`config.mk`:
```
export PLATFORM = ihp-sg13g2
export DESIGN_NAME = wm_multi_rinse_ctrl_flat
export DESIGN_NICKNAME = d
export VERILOG_FILES = /design/src/rtl/wm_pkg.sv /design/src/rtl/wm_multi_rinse_ctrl_if.sv /design/src/rtl/wm_cycle_timer.sv /design/src/rtl/wm_multi_rinse_ctrl.sv /design/src/flat_wrapper.sv
export SDC_FILE = /design/constraint.sdc
export NUM_CORES = 1
export LEC_CHECK = 0
export BUFFER_PORTS_ARGS = -buffer_cell sg13g2_buf_2
export CAP_MARGIN = 10
export CORE_UTILIZATION = 51
export DETAILED_ROUTE_END_ITERATION = 8
export PLACE_DENSITY = 0.79
export REMOVE_ABC_BUFFERS = 1
export SKIP_CTS_REPAIR_TIMING = 1
export SYNTH_ARGS = -nofsm -noshare
export SYNTH_HDL_FRONTEND = slang
export SYNTH_SLANG_ARGS = --single-unit
```
`constraint.sdc`:
```
create_clock -name clk -period 1.3 [get_ports clk]
set_input_delay 0.26 -clock clk [delete_from_list [all_inputs] [get_ports clk]]
set_output_delay 0.26 -clock clk [all_outputs]
set_load 0.02 [all_outputs]
```
`src/rtl/wm_pkg.sv`:
```
// Shared definitions for the washing-machine sequencer: state encoding and actuator bit positions.
package wm_pkg;

    localparam logic [3:0] EncIdle  = 4'd0;
    localparam logic [3:0] EncFill  = 4'd1;
    localparam logic [3:0] EncDet   = 4'd2;
    localparam logic [3:0] EncWash  = 4'd3;
    localparam logic [3:0] EncDrain = 4'd4;
    localparam logic [3:0] EncSpin  = 4'd5;
    localparam logic [3:0] EncDone  = 4'd6;
    localparam logic [3:0] EncFault = 4'd7;

    typedef enum logic [3:0] {
        StIdle  = EncIdle,
        StFill  = EncFill,
        StDet   = EncDet,
        StWash  = EncWash,
        StDrain = EncDrain,
        StSpin  = EncSpin,
        StDone  = EncDone,
        StFault = EncFault
    } wm_state_e;

    localparam int unsigned ACT_MOTOR = 0;
    localparam int unsigned ACT_FILL  = 1;
    localparam int unsigned ACT_DRAIN = 2;
    localparam int unsigned ACT_LOCK  = 3;
    localparam int unsigned ACT_W     = 4;

    function automatic logic locks_door(wm_state_e s);
        return !(s inside {StIdle, StDone, StFault});
    endfunction

endpackage

```
`src/rtl/wm_multi_rinse_ctrl_if.sv`:
```
// Sensor/actuator bundle of the washing-machine sequencer; slave is the controller side.
interface wm_multi_rinse_ctrl_if;

    logic       start;
    logic       door_close;
    logic       filled;
    logic       detergent_added;
    logic       drained;
    logic       pause;
    logic       door_lock;
    logic       motor_on;
    logic       fill_valve_on;
    logic       drain_valve_on;
    logic       soap_wash;
    logic       water_wash;
    logic       done;
    logic [2:0] rinse_idx;
    logic [3:0] state_o;
    logic       fault;

    modport master (
        output start, door_close, filled, detergent_added, drained, pause,
        input  door_lock, motor_on, fill_valve_on, drain_valve_on, soap_wash, water_wash,
        input  done, rinse_idx, state_o, fault
    );

    modport slave (
        input  start, door_close, filled, detergent_added, drained, pause,
        output door_lock, motor_on, fill_valve_on, drain_valve_on, soap_wash, water_wash,
        output done, rinse_idx, state_o, fault
    );

endinterface

```
`src/rtl/wm_cycle_timer.sv`:
```
// Loadable down-counter with hold; zero_o flags an expired count. Shared by WASH and SPIN.
module wm_cycle_timer #(
    parameter int unsigned TMR_W = 8
) (
    input  logic             clk_i,
    input  logic             rst_ni,
    input  logic             load_i,
    input  logic [TMR_W-1:0] load_val_i,
    input  logic             hold_i,
    output logic             zero_o
);

    logic [TMR_W-1:0] cnt_q, cnt_d;

    always_comb begin
        cnt_d = cnt_q;
        if (load_i) begin
            cnt_d = load_val_i;
        end else if (!hold_i && (cnt_q != '0)) begin
            cnt_d = cnt_q - TMR_W'(1);
        end
    end

    always_ff @(posedge clk_i or negedge rst_ni) begin
        if (!rst_ni) begin
            cnt_q <= '0;
        end else begin
            cnt_q <= cnt_d;
        end
    end

    assign zero_o = (cnt_q == '0);

endmodule

```
`src/rtl/wm_multi_rinse_ctrl.sv`:
```
// Washing-machine sequencer: soap wash, RINSE_CNT rinses, spin, with pause and registered outputs.
// Define WM_WATCHDOG_EN to add the FILL/DRAIN watchdog and the latched FAULT state.
module wm_multi_rinse_ctrl
    import wm_pkg::*;
#(
    parameter int unsigned RINSE_CNT   = 2,
    parameter int unsigned WASH_CYCLES = 16,
    parameter int unsigned SPIN_CYCLES = 8,
    parameter int unsigned TMR_W       = 8,
    parameter int unsigned FILL_TMO    = 64
) (
    input logic                  clk,
    input logic                  reset,
    wm_multi_rinse_ctrl_if.slave bus
);

    wm_state_e        state_q, state_d;
    logic [2:0]       rinse_q, rinse_d;
    logic             hold, timing, tmr_zero, tmr_load, wd_trip;
    logic [TMR_W-1:0] tmr_val;
    logic [ACT_W-1:0] act_q, act_d;
    logic             done_q, done_d, soap_q, soap_d, water_q, water_d, fault_q, fault_d;

    if (RINSE_CNT > 7 || WASH_CYCLES < 1 || SPIN_CYCLES < 1 || FILL_TMO < 1 ||
        WASH_CYCLES >= (1 << TMR_W) || SPIN_CYCLES >= (1 << TMR_W)) begin : g_bad_params
        $error("wm_multi_rinse_ctrl: illegal parameter set");
    end

    // Pause freezes every state except the IDLE/DONE handshakes.
    assign hold   = bus.pause && (state_q != StIdle) && (state_q != StDone);
    assign timing = (state_q == StWash) || (state_q == StSpin);

`ifdef WM_WATCHDOG_EN
    localparam int unsigned WdW = $clog2(FILL_TMO + 1);
    logic [WdW-1:0] wd_q, wd_d;

    assign wd_trip = !hold && (state_q == StFill || state_q == StDrain) &&
                     (wd_q == WdW'(FILL_TMO - 1));

    always_comb begin
        wd_d = wd_q;
        if (state_d != state_q) begin
            wd_d = '0;
        end else if (!hold && (state_q == StFill || state_q == StDrain)) begin
            wd_d = wd_q + WdW'(1);
        end
    end

    always_ff @(posedge clk or negedge reset) begin
        if (!reset) begin
            wd_q <= '0;
        end else begin
            wd_q <= wd_d;
        end
    end
`else
    assign wd_trip = 1'b0;
`endif

    always_comb begin
        state_d = state_q;
        rinse_d = rinse_q;
        if (!hold) begin
            unique case (state_q)
                StIdle:  if (bus.start && bus.door_close) state_d = StFill;
                StFill: begin
                    if (bus.filled) state_d = (rinse_q == 3'd0) ? StDet : StWash;
                    else if (wd_trip) state_d = StFault;
                end
                StDet:   if (bus.detergent_added) state_d = StWash;
                StWash:  if (tmr_zero) state_d = StDrain;
                StDrain: begin
                    if (bus.drained) begin
                        if (rinse_q < 3'(RINSE_CNT)) begin
                            rinse_d = rinse_q + 3'd1;
                            state_d = StFill;
                        end else begin
                            state_d = StSpin;
                        end
                    end else if (wd_trip) begin
                        state_d = StFault;
                    end
                end
                StSpin:  if (tmr_zero) state_d = StDone;
                StDone: begin
                    state_d = StIdle;
                    rinse_d = '0;
                end
                StFault: state_d = StFault;
                default: state_d = StIdle;
            endcase
        end
    end

    // Timer is (re)armed on entry so WASH/SPIN last exactly their cycle count.
    always_comb begin
        tmr_load = 1'b0;
        tmr_val  = '0;
        if (state_d != state_q) begin
            if (state_d == StWash) begin
                tmr_load = 1'b1;
                tmr_val  = TMR_W'(WASH_CYCLES - 1);
            end else if (state_d == StSpin) begin
                tmr_load = 1'b1;
                tmr_val  = TMR_W'(SPIN_CYCLES - 1);
            end
        end
    end

    wm_cycle_timer #(
        .TMR_W(TMR_W)
    ) u_timer (
        .clk_i     (clk),
        .rst_ni    (reset),
        .load_i    (tmr_load),
        .load_val_i(tmr_val),
        .hold_i    (hold || !timing),
        .zero_o    (tmr_zero)
    );

    always_comb begin
        act_d = '0;
        case (state_d)
            StFill:  act_d[ACT_FILL] = 1'b1;
            StWash:  act_d[ACT_MOTOR] = 1'b1;
            StDrain: act_d[ACT_DRAIN] = 1'b1;
            StSpin: begin
                act_d[ACT_MOTOR] = 1'b1;
                act_d[ACT_DRAIN] = 1'b1;
            end
            default: act_d = '0;
        endcase
        if (hold) begin
            act_d[ACT_MOTOR] = 1'b0;
            act_d[ACT_FILL]  = 1'b0;
            act_d[ACT_DRAIN] = 1'b0;
        end
        act_d[ACT_LOCK] = locks_door(state_d);
        done_d  = (state_d == StDone);
        soap_d  = (rinse_d == 3'd0) && (state_d inside {StFill, StDet, StWash, StDrain});
        water_d = (rinse_d != 3'd0) && (state_d != StIdle) && (state_d != StDone);
`ifdef WM_WATCHDOG_EN
        fault_d = (state_d == StFault);
`else
        fault_d = 1'b0;
`endif
    end

    always_ff @(posedge clk or negedge reset) begin
        if (!reset) begin
            state_q <= StIdle;
            rinse_q <= '0;
            act_q   <= '0;
            done_q  <= 1'b0;
            soap_q  <= 1'b0;
            water_q <= 1'b0;
            fault_q <= 1'b0;
        end else begin
            state_q <= state_d;
            rinse_q <= rinse_d;
            act_q   <= act_d;
            done_q  <= done_d;
            soap_q  <= soap_d;
            water_q <= water_d;
            fault_q <= fault_d;
        end
    end

    assign bus.door_lock      = act_q[ACT_LOCK];
    assign bus.motor_on       = act_q[ACT_MOTOR];
    assign bus.fill_valve_on  = act_q[ACT_FILL];
    assign bus.drain_valve_on = act_q[ACT_DRAIN];
    assign bus.soap_wash      = soap_q;
    assign bus.water_wash     = water_q;
    assign bus.done           = done_q;
    assign bus.rinse_idx      = rinse_q;
    assign bus.state_o        = state_q;
    assign bus.fault          = fault_q;

endmodule

```
`src/flat_wrapper.sv`:
```
// flat-port wrapper written by rule: the top's interface ports become plain ports
module wm_multi_rinse_ctrl_flat import wm_pkg::*;
#(
    parameter int unsigned RINSE_CNT   = 2,
    parameter int unsigned WASH_CYCLES = 16,
    parameter int unsigned SPIN_CYCLES = 8,
    parameter int unsigned TMR_W       = 8,
    parameter int unsigned FILL_TMO    = 64
)
  (clk, reset, bus_start, bus_door_close, bus_filled, bus_detergent_added, bus_drained, bus_pause, bus_door_lock, bus_motor_on, bus_fill_valve_on, bus_drain_valve_on, bus_soap_wash, bus_water_wash, bus_done, bus_rinse_idx, bus_state_o, bus_fault);
  wm_multi_rinse_ctrl_if bus_i ();
  input logic clk;
  input logic reset;
  input wire logic [$bits(bus_i.start)-1:0] bus_start;
  input wire logic [$bits(bus_i.door_close)-1:0] bus_door_close;
  input wire logic [$bits(bus_i.filled)-1:0] bus_filled;
  input wire logic [$bits(bus_i.detergent_added)-1:0] bus_detergent_added;
  input wire logic [$bits(bus_i.drained)-1:0] bus_drained;
  input wire logic [$bits(bus_i.pause)-1:0] bus_pause;
  output wire logic [$bits(bus_i.door_lock)-1:0] bus_door_lock;
  output wire logic [$bits(bus_i.motor_on)-1:0] bus_motor_on;
  output wire logic [$bits(bus_i.fill_valve_on)-1:0] bus_fill_valve_on;
  output wire logic [$bits(bus_i.drain_valve_on)-1:0] bus_drain_valve_on;
  output wire logic [$bits(bus_i.soap_wash)-1:0] bus_soap_wash;
  output wire logic [$bits(bus_i.water_wash)-1:0] bus_water_wash;
  output wire logic [$bits(bus_i.done)-1:0] bus_done;
  output wire logic [$bits(bus_i.rinse_idx)-1:0] bus_rinse_idx;
  output wire logic [$bits(bus_i.state_o)-1:0] bus_state_o;
  output wire logic [$bits(bus_i.fault)-1:0] bus_fault;
  assign bus_i.start = bus_start;
  assign bus_i.door_close = bus_door_close;
  assign bus_i.filled = bus_filled;
  assign bus_i.detergent_added = bus_detergent_added;
  assign bus_i.drained = bus_drained;
  assign bus_i.pause = bus_pause;
  assign bus_door_lock = bus_i.door_lock;
  assign bus_motor_on = bus_i.motor_on;
  assign bus_fill_valve_on = bus_i.fill_valve_on;
  assign bus_drain_valve_on = bus_i.drain_valve_on;
  assign bus_soap_wash = bus_i.soap_wash;
  assign bus_water_wash = bus_i.water_wash;
  assign bus_done = bus_i.done;
  assign bus_rinse_idx = bus_i.rinse_idx;
  assign bus_state_o = bus_i.state_o;
  assign bus_fault = bus_i.fault;
  wm_multi_rinse_ctrl #(.RINSE_CNT(RINSE_CNT), .WASH_CYCLES(WASH_CYCLES), .SPIN_CYCLES(SPIN_CYCLES), .TMR_W(TMR_W), .FILL_TMO(FILL_TMO)) u_core (.clk(clk), .reset(reset), .bus(bus_i));
endmodule
```
==> flow_metrics.env, run 1 <==
export IMPL_synth_area_top_cells="dfrbpq_1 (42%), o21ai_1 (5.0%), a21oi_1 (4.3%)"
export IMPL_grt_usage=0.0756
export IMPL_multiInputGateArea_um2=1330
export IMPL_reg2reg_from="u_core.u_timer.cnt_q[2]"
export IMPL_ys_seq_area_frac=0.424
export IMPL_slew_headroom=0.891
export IMPL_syn_inst=167
export IMPL_antenna_found_initial=0
export IMPL_start_util=0.533
export IMPL_setup_tns_ns=-3.17
export IMPL_wl_per_cell_um=22.5
export IMPL_hold_class="primary input to asynchronous set/reset pin"
export IMPL_worst_slew_pin_transition_ns=0.274
export IMPL_ant_nets=0
export IMPL_dr_wl_metal4_um=455
export IMPL_cts_max_path_buffers=2
export IMPL_nWellTaps=0
export IMPL_fmax_mhz=631
export IMPL_cts_clk_slew_worst_paths_ns=0.05
export IMPL_max_stage_delay_ns=0.22
export IMPL_antenna_cells=0
export IMPL_ys_dominant_reg_cell="dfrbpq_1"
export IMPL_via_count=1679
export IMPL_path_max_fanout=8
export IMPL_cp_arrival_ns=1.65
export IMPL_synth_common_cells="dfrbpq_1 (22), nor2_1 (14), o21ai_1 (14), a21oi_1 (12), inv_1 (12)"
export IMPL_route_metal3_wl_um=2600
export IMPL_required_ns=1.36
export IMPL_synth_top_area_frac=0.424
export IMPL_drc=0
export IMPL_cp_num_buf_inv=4
export IMPL_leakage_nw=98.0
export IMPL_drt_iter0_markers=200
export IMPL_area_sequential_um2=1090
export IMPL_core_um2=4770
export IMPL_syn_to_final_growth_pct=36.5
export IMPL_hold_violations=0
export IMPL_startpoint_type="flop"
export IMPL_htree_levels=2
export IMPL_ctsRootBufferMaster="buf_4"
export IMPL_power_density_nw_per_um2=869
export IMPL_stdcell_area_um2=3470
export IMPL_grt_pass1_vias=1594
export IMPL_reg2reg_depth=11
export IMPL_drt_metal2_wl_um=3070
export IMPL_fill_cells=248
export IMPL_grt_pass1_wl_um=9400
export IMPL_gp_congestion=0.520
export IMPL_drt_vias_per_instance=6.15
export IMPL_setup_violations=16
export IMPL_final_nets=281
export IMPL_cts_sinks=22
export IMPL_worst_setup_path_type="flop to flop"
export IMPL_numPortBuffers=21
export IMPL_avgSynthCellArea_um2=15.2
export IMPL_cap_violations=0
export IMPL_synth_top_cell_by_area="dfrbpq_1"
export IMPL_rows=18
export IMPL_synth_yosys_warnings=1
export IMPL_yosys_cell_count_top_type="dfrbpq_1"
export IMPL_synth_distinct_cells=32
export IMPL_endpoint_kind="flop"
export IMPL_reg2reg_to="u_core.u_timer.cnt_q[3]"
export IMPL_netlist_area_um2=2540
export IMPL_clk_latency_ns=0.20
export IMPL_fp_dieW_um=106
export IMPL_grt_max_degree=9
export IMPL_die_area_um2=11200
export IMPL_io_pins=23
export IMPL_place_area_um2=3250
export IMPL_regToRegSetupSlack_ns=-0.29
export IMPL_worstPathCellList="nor4_2, buf_2, a21oi_2, buf_2, a21o_1, a221oi_1, or4_1, buf_8, inv_8, o21ai_1, a22oi_1"
export IMPL_crit_top_cell="buf_2"
export IMPL_die_h_um=106
export IMPL_status="finished with violations"
export IMPL_drive_gt1_frac=0.234
export IMPL_fin_skew_ns=0.00995
export IMPL_slowest_stage="a221oi_1"
export IMPL_critPathTopFamily="compound AO/OA/AOI/OAI gates"
export IMPL_finalPower_mw=3.02
export IMPL_drv_fanout=0
export IMPL_min_period_over_period=1.22
export IMPL_post_route_util=0.728
export IMPL_grt_overflow=0
export IMPL_ys_ff_latch=22
export IMPL_cts_tree="built"
export IMPL_cts_buffers=5
export IMPL_violations="negative setup slack"
export IMPL_grt_setup_unrepaired="yes"
export IMPL_hpwl_um=4630
export IMPL_drv_slew=0
export IMPL_setup_ws_ns=-0.285
export IMPL_firstDrtPassIters=4
export IMPL_ir_drop_mv=6.50
export IMPL_drt_wl_total_um=6130
export IMPL_period_needed_ns=1.59
[metrics by stage]
| step | hold WS (ns) | std cells | setup slack, ns |
|---|---|---|---|
| finish | 0.295 | 273 | -0.285 |
| floorplan | 0.286 | 161 | -0.194 |
| global placement | 0.321 | 256 | -0.101 |
| global route | 0.293 | 273 | -0.345 |
| CTS | 0.299 | 263 | -0.242 |
| detailed placement | 0.325 | 256 | -0.220 |
[sequential cells by signal, indices dropped and copies added (netlist names)]
name,count
u_core.act_q,4
u_core.u_timer.cnt_q,8
u_core.bus.water_wash,1
u_core.bus.done,1
u_core.bus.state_o,4
u_core.bus.soap_wash,1
u_core.bus.rinse_idx,3
[worst max path at each step]
| stage | slack, ns | endpoint | cells after the start | start |
|---|---|---|---|---|
| 2_1_floorplan | -0.19 | u_core.u_timer.cnt_q[1] | 7 | u_core.bus.state_o[2] |
| 3_3_place_gp | -0.10 | u_core.u_timer.cnt_q[5] | 9 | u_core.u_timer.cnt_q[4] |
| 3_5_place_dp | -0.22 | u_core.u_timer.cnt_q[5] | 10 | u_core.u_timer.cnt_q[4] |
| 4_1_cts | -0.24 | u_core.u_timer.cnt_q[5] | 10 | u_core.u_timer.cnt_q[4] |
| 5_1_grt | -0.35 | u_core.u_timer.cnt_q[3] | 11 | u_core.u_timer.cnt_q[5] |
| 6_report | -0.29 | u_core.u_timer.cnt_q[3] | 11 | u_core.u_timer.cnt_q[2] |
[per-layer routing]
layer   vias to the layer above  track usage  share of wire
Metal1                      834            -              -
Metal2                      766        0.191           0.50
Metal3                       79        0.120           0.42
Metal4                        0            0          0.074
Metal5                        -            0              0
[power by group]
| group | internal [mW] | switching, mW |
|---|---|---|
| clock network | 0.146 | 0.155 |
| logic | 0.660 | 0.803 |
| registers | 1.16 | 0.0944 |
| total | 1.96 | 1.05 |
[cells in the final DEF (no fill, tap or decap), drive strengths merged]
master | Yosys | layout
nand2b | 4 | 4
tielo | 1 | 1
o21ai | 14 | 14
or4 | 3 | 3
nand4 | 2 | 2
a221oi | 5 | 5
dfrbpq | 22 | 22
buf | 6 | 110
or2 | 4 | 4
mux2 | 1 | 1
nor2 | 17 | 17
nand3 | 6 | 6
and2 | 5 | 5
a22oi | 9 | 9
a21oi | 13 | 13
or3 | 1 | 1
a21o | 7 | 7
nand2 | 10 | 10
and4 | 1 | 1
nand3b | 4 | 4
nor4 | 8 | 8
inv | 13 | 15
nor3 | 7 | 7
and3 | 1 | 1
xnor2 | 3 | 3
[final cells by class]
class	count	share of cell area
Multi-Input combinational cell	125	0.384
Inverter	13	0.0241
Timing Repair Buffer	105	0.253
Sequential cell	22	0.313
Clock inverter	2	0.00314
Tie cell	1	0.00209
Clock buffer	5	0.0209
[cells by family after synthesis]
| logic type | after synthesis | share of synthesized area |
|---|---|---|
| simple gates | 73 | 0.283 |
| compound gates | 48 | 0.200 |
| flops | 22 | 0.424 |
| buf+inv | 19 | 0.0650 |
| xor+xnor | 3 | 0.0171 |
| mux | 1 | 0.00714 |
| other cells | 1 | 0.00286 |
Note: power is estimated with default switching activity, not from simulation.
==> run 2: changes to the inputs <==
- HOLD_SLACK_MARGIN: not set -> 0.06
- PLACE_DENSITY: 0.79 -> not set
- PLACE_DENSITY_LB_ADDON: not set -> 0.05
- SETUP_SLACK_MARGIN: not set -> 0.05
==> flow_metrics.env, run 2 (synthesis results as in run 1) <==
export IMPL_status="finished with violations"
export IMPL_violations="negative setup slack"
export IMPL_wl_per_cell_um=21.2
export IMPL_drive_gt1_frac=0.225
export IMPL_cp_arrival_ns=1.56
export IMPL_mostFrequentLayoutCells="buf_1 (88), buf_2 (34), inv_1 (14), o21ai_1 (14)"
export IMPL_ant_nets=0
export IMPL_slew_headroom=0.883
export IMPL_gp_congestion=0.490
export IMPL_setup_ws_ns=-0.208
export IMPL_pwr_share_clk=0.096
export IMPL_fin_skew_ns=0.00995
export IMPL_switching_share=0.341
export IMPL_io_pins=23
export IMPL_cts_buffers=5
export IMPL_worst_slew_pin_transition_ns=0.294
export IMPL_layout_commonest_cell="buf_1"
export IMPL_min_period_over_period=1.16
export IMPL_worst_setup_path_type="flop to flop"
export IMPL_fmax_mhz=663
export IMPL_htree_levels=2
export IMPL_grt_pass1_vias=1593
export IMPL_drv_slew=0
export IMPL_rows=18
export IMPL_via_count=1720
export IMPL_setup_violations=16
export IMPL_startpoint_type="flop"
export IMPL_seqPwrFrac=0.406
export IMPL_start_util=0.533
export IMPL_place_ws_ns=-0.190
export IMPL_cp_num_buf_inv=2
export IMPL_ir_drop_mv=7.22
export IMPL_fill_cells=228
export IMPL_grt_pass1_wl_um=9500
export IMPL_leakage_nw=94.2
export IMPL_power_switching_mw=1.06
export IMPL_drc=0
export IMPL_drv_fanout=0
export IMPL_endpoint_kind="flop"
export IMPL_required_ns=1.36
export IMPL_top_register="u_core.u_timer.cnt_q"
export IMPL_fp_dieW_um=106
export IMPL_largest_reg_flops=8
export IMPL_worstPathCellList="nor4_2, nand4_1, or2_1, and4_1, or4_1, buf_8, inv_8, o21ai_1, a22oi_1"
export IMPL_numPortBuffers=21
export IMPL_clk_latency_ns=0.19
export IMPL_syn_to_final_growth_pct=41.7
export IMPL_power_density_nw_per_um2=860
export IMPL_hold_class="primary input to asynchronous set/reset pin"
export IMPL_die_h_um=106
export IMPL_die_area_um2=11200
export IMPL_firstDrtPassIters=4
export IMPL_grt_overflow=0
export IMPL_grt_max_degree=9
export IMPL_whs_ns=0.311
export IMPL_grt_usage=0.0777
export IMPL_drt_vias_per_instance=5.87
export IMPL_finalPower_mw=3.10
export IMPL_core_um2=4770
export IMPL_cts_tree="built"
export IMPL_antenna_cells=0
export IMPL_max_stage_delay_ns=0.23
export IMPL_cap_violations=0
export IMPL_period_needed_ns=1.51
export IMPL_grt_setup_unrepaired="yes"
export IMPL_cts_max_path_buffers=2
export IMPL_hold_violations=0
export IMPL_cts_sinks=22
export IMPL_antenna_found_initial=0
export IMPL_pwr_share_comb=0.499
export IMPL_critPathTopFamily="simple AND/OR/NAND/NOR gates"
export IMPL_drt_wl_total_um=6210
export IMPL_slowest_stage="nor4_2"
export IMPL_nWellTaps=0
export IMPL_regToRegSetupSlack_ns=-0.21
export IMPL_final_nets=301
export IMPL_drt_iter0_markers=209
export IMPL_intPower_mw=2.04
export IMPL_hpwl_um=4840
export IMPL_cts_clk_slew_worst_paths_ns=0.05
export IMPL_ctsRootBufferMaster="buf_4"
export IMPL_path_max_fanout=8
## run 2: changes by cell type in the layout (fill, tap and decap cells not counted), sizes merged
| cell | delta |
|---|---|
| buf | +20 |
## run 2: layout make-up
| cell class | instances | area (µm²) | area share |
|---|---|---|---|
| multi-input cells | 125 | 1320 | 0.368 |
| clock inverters | 2 | 10.9 | 0.00302 |
| flip-flops and latches | 22 | 1090 | 0.304 |
| tie cells | 1 | 7.26 | 0.00202 |
| inverters | 13 | 83.5 | 0.0232 |
| clock buffers | 5 | 72.6 | 0.0202 |
| repair buffers | 125 | 1010 | 0.280 |
## run 2: power groups by stage
| stage | Combinational [mW] | Sequential [mW] | Clock, mW |
|---|---|---|---|
| 2_1_floorplan | 0.619 | 1.31 | 0 |
| 3_3_place_gp | 1.31 | 1.23 | 0 |
| 3_5_place_dp | 1.34 | 1.24 | 0 |
| 4_1_cts | 1.34 | 1.23 | 0.302 |
| 5_1_grt | 1.70 | 1.27 | 0.328 |
| 6_report | 1.54 | 1.26 | 0.297 |
## run 2: through the flow
stage	TNS (ns)	utilization	std cells	cell area, µm²
2_1_floorplan	-1.22	-	161	2460
4_1_cts	-1.98	0.715	278	3410
6_report	-2.01	0.755	293	3600
3_3_place_gp	-0.826	0.697	271	3320
5_1_grt	-3.38	0.755	293	3600
3_5_place_dp	-1.58	0.697	271	3320
## run 2: per-layer routing
layer | track usage | wire [µm] | up-vias | share of wire
Metal2 | 0.185 | 2760 | 746 | 0.45
Metal4 | 0.000885 | 500 | 2 | 0.081
Metal1 | - | - | 879 | -
Metal3 | 0.131 | 2920 | 93 | 0.47
Metal5 | 0 | 26 | - | 0.0042
## run 2: worst paths after layout
kind / from / to / depth (start not counted)
worst max-delay path: u_core.u_timer.cnt_q[2] / u_core.u_timer.cnt_q[3] / 9
worst min-delay path: reset / u_core.bus.state_o[0] / 1
worst max register to register: u_core.u_timer.cnt_q[2] / u_core.u_timer.cnt_q[3] / 9
worst min register to register: u_core.u_timer.cnt_q[6] / u_core.u_timer.cnt_q[6] / 3
max in group asynchronous: reset / u_core.bus.done / 2
min in group clk: bus_pause / u_core.bus.state_o[3] / 2
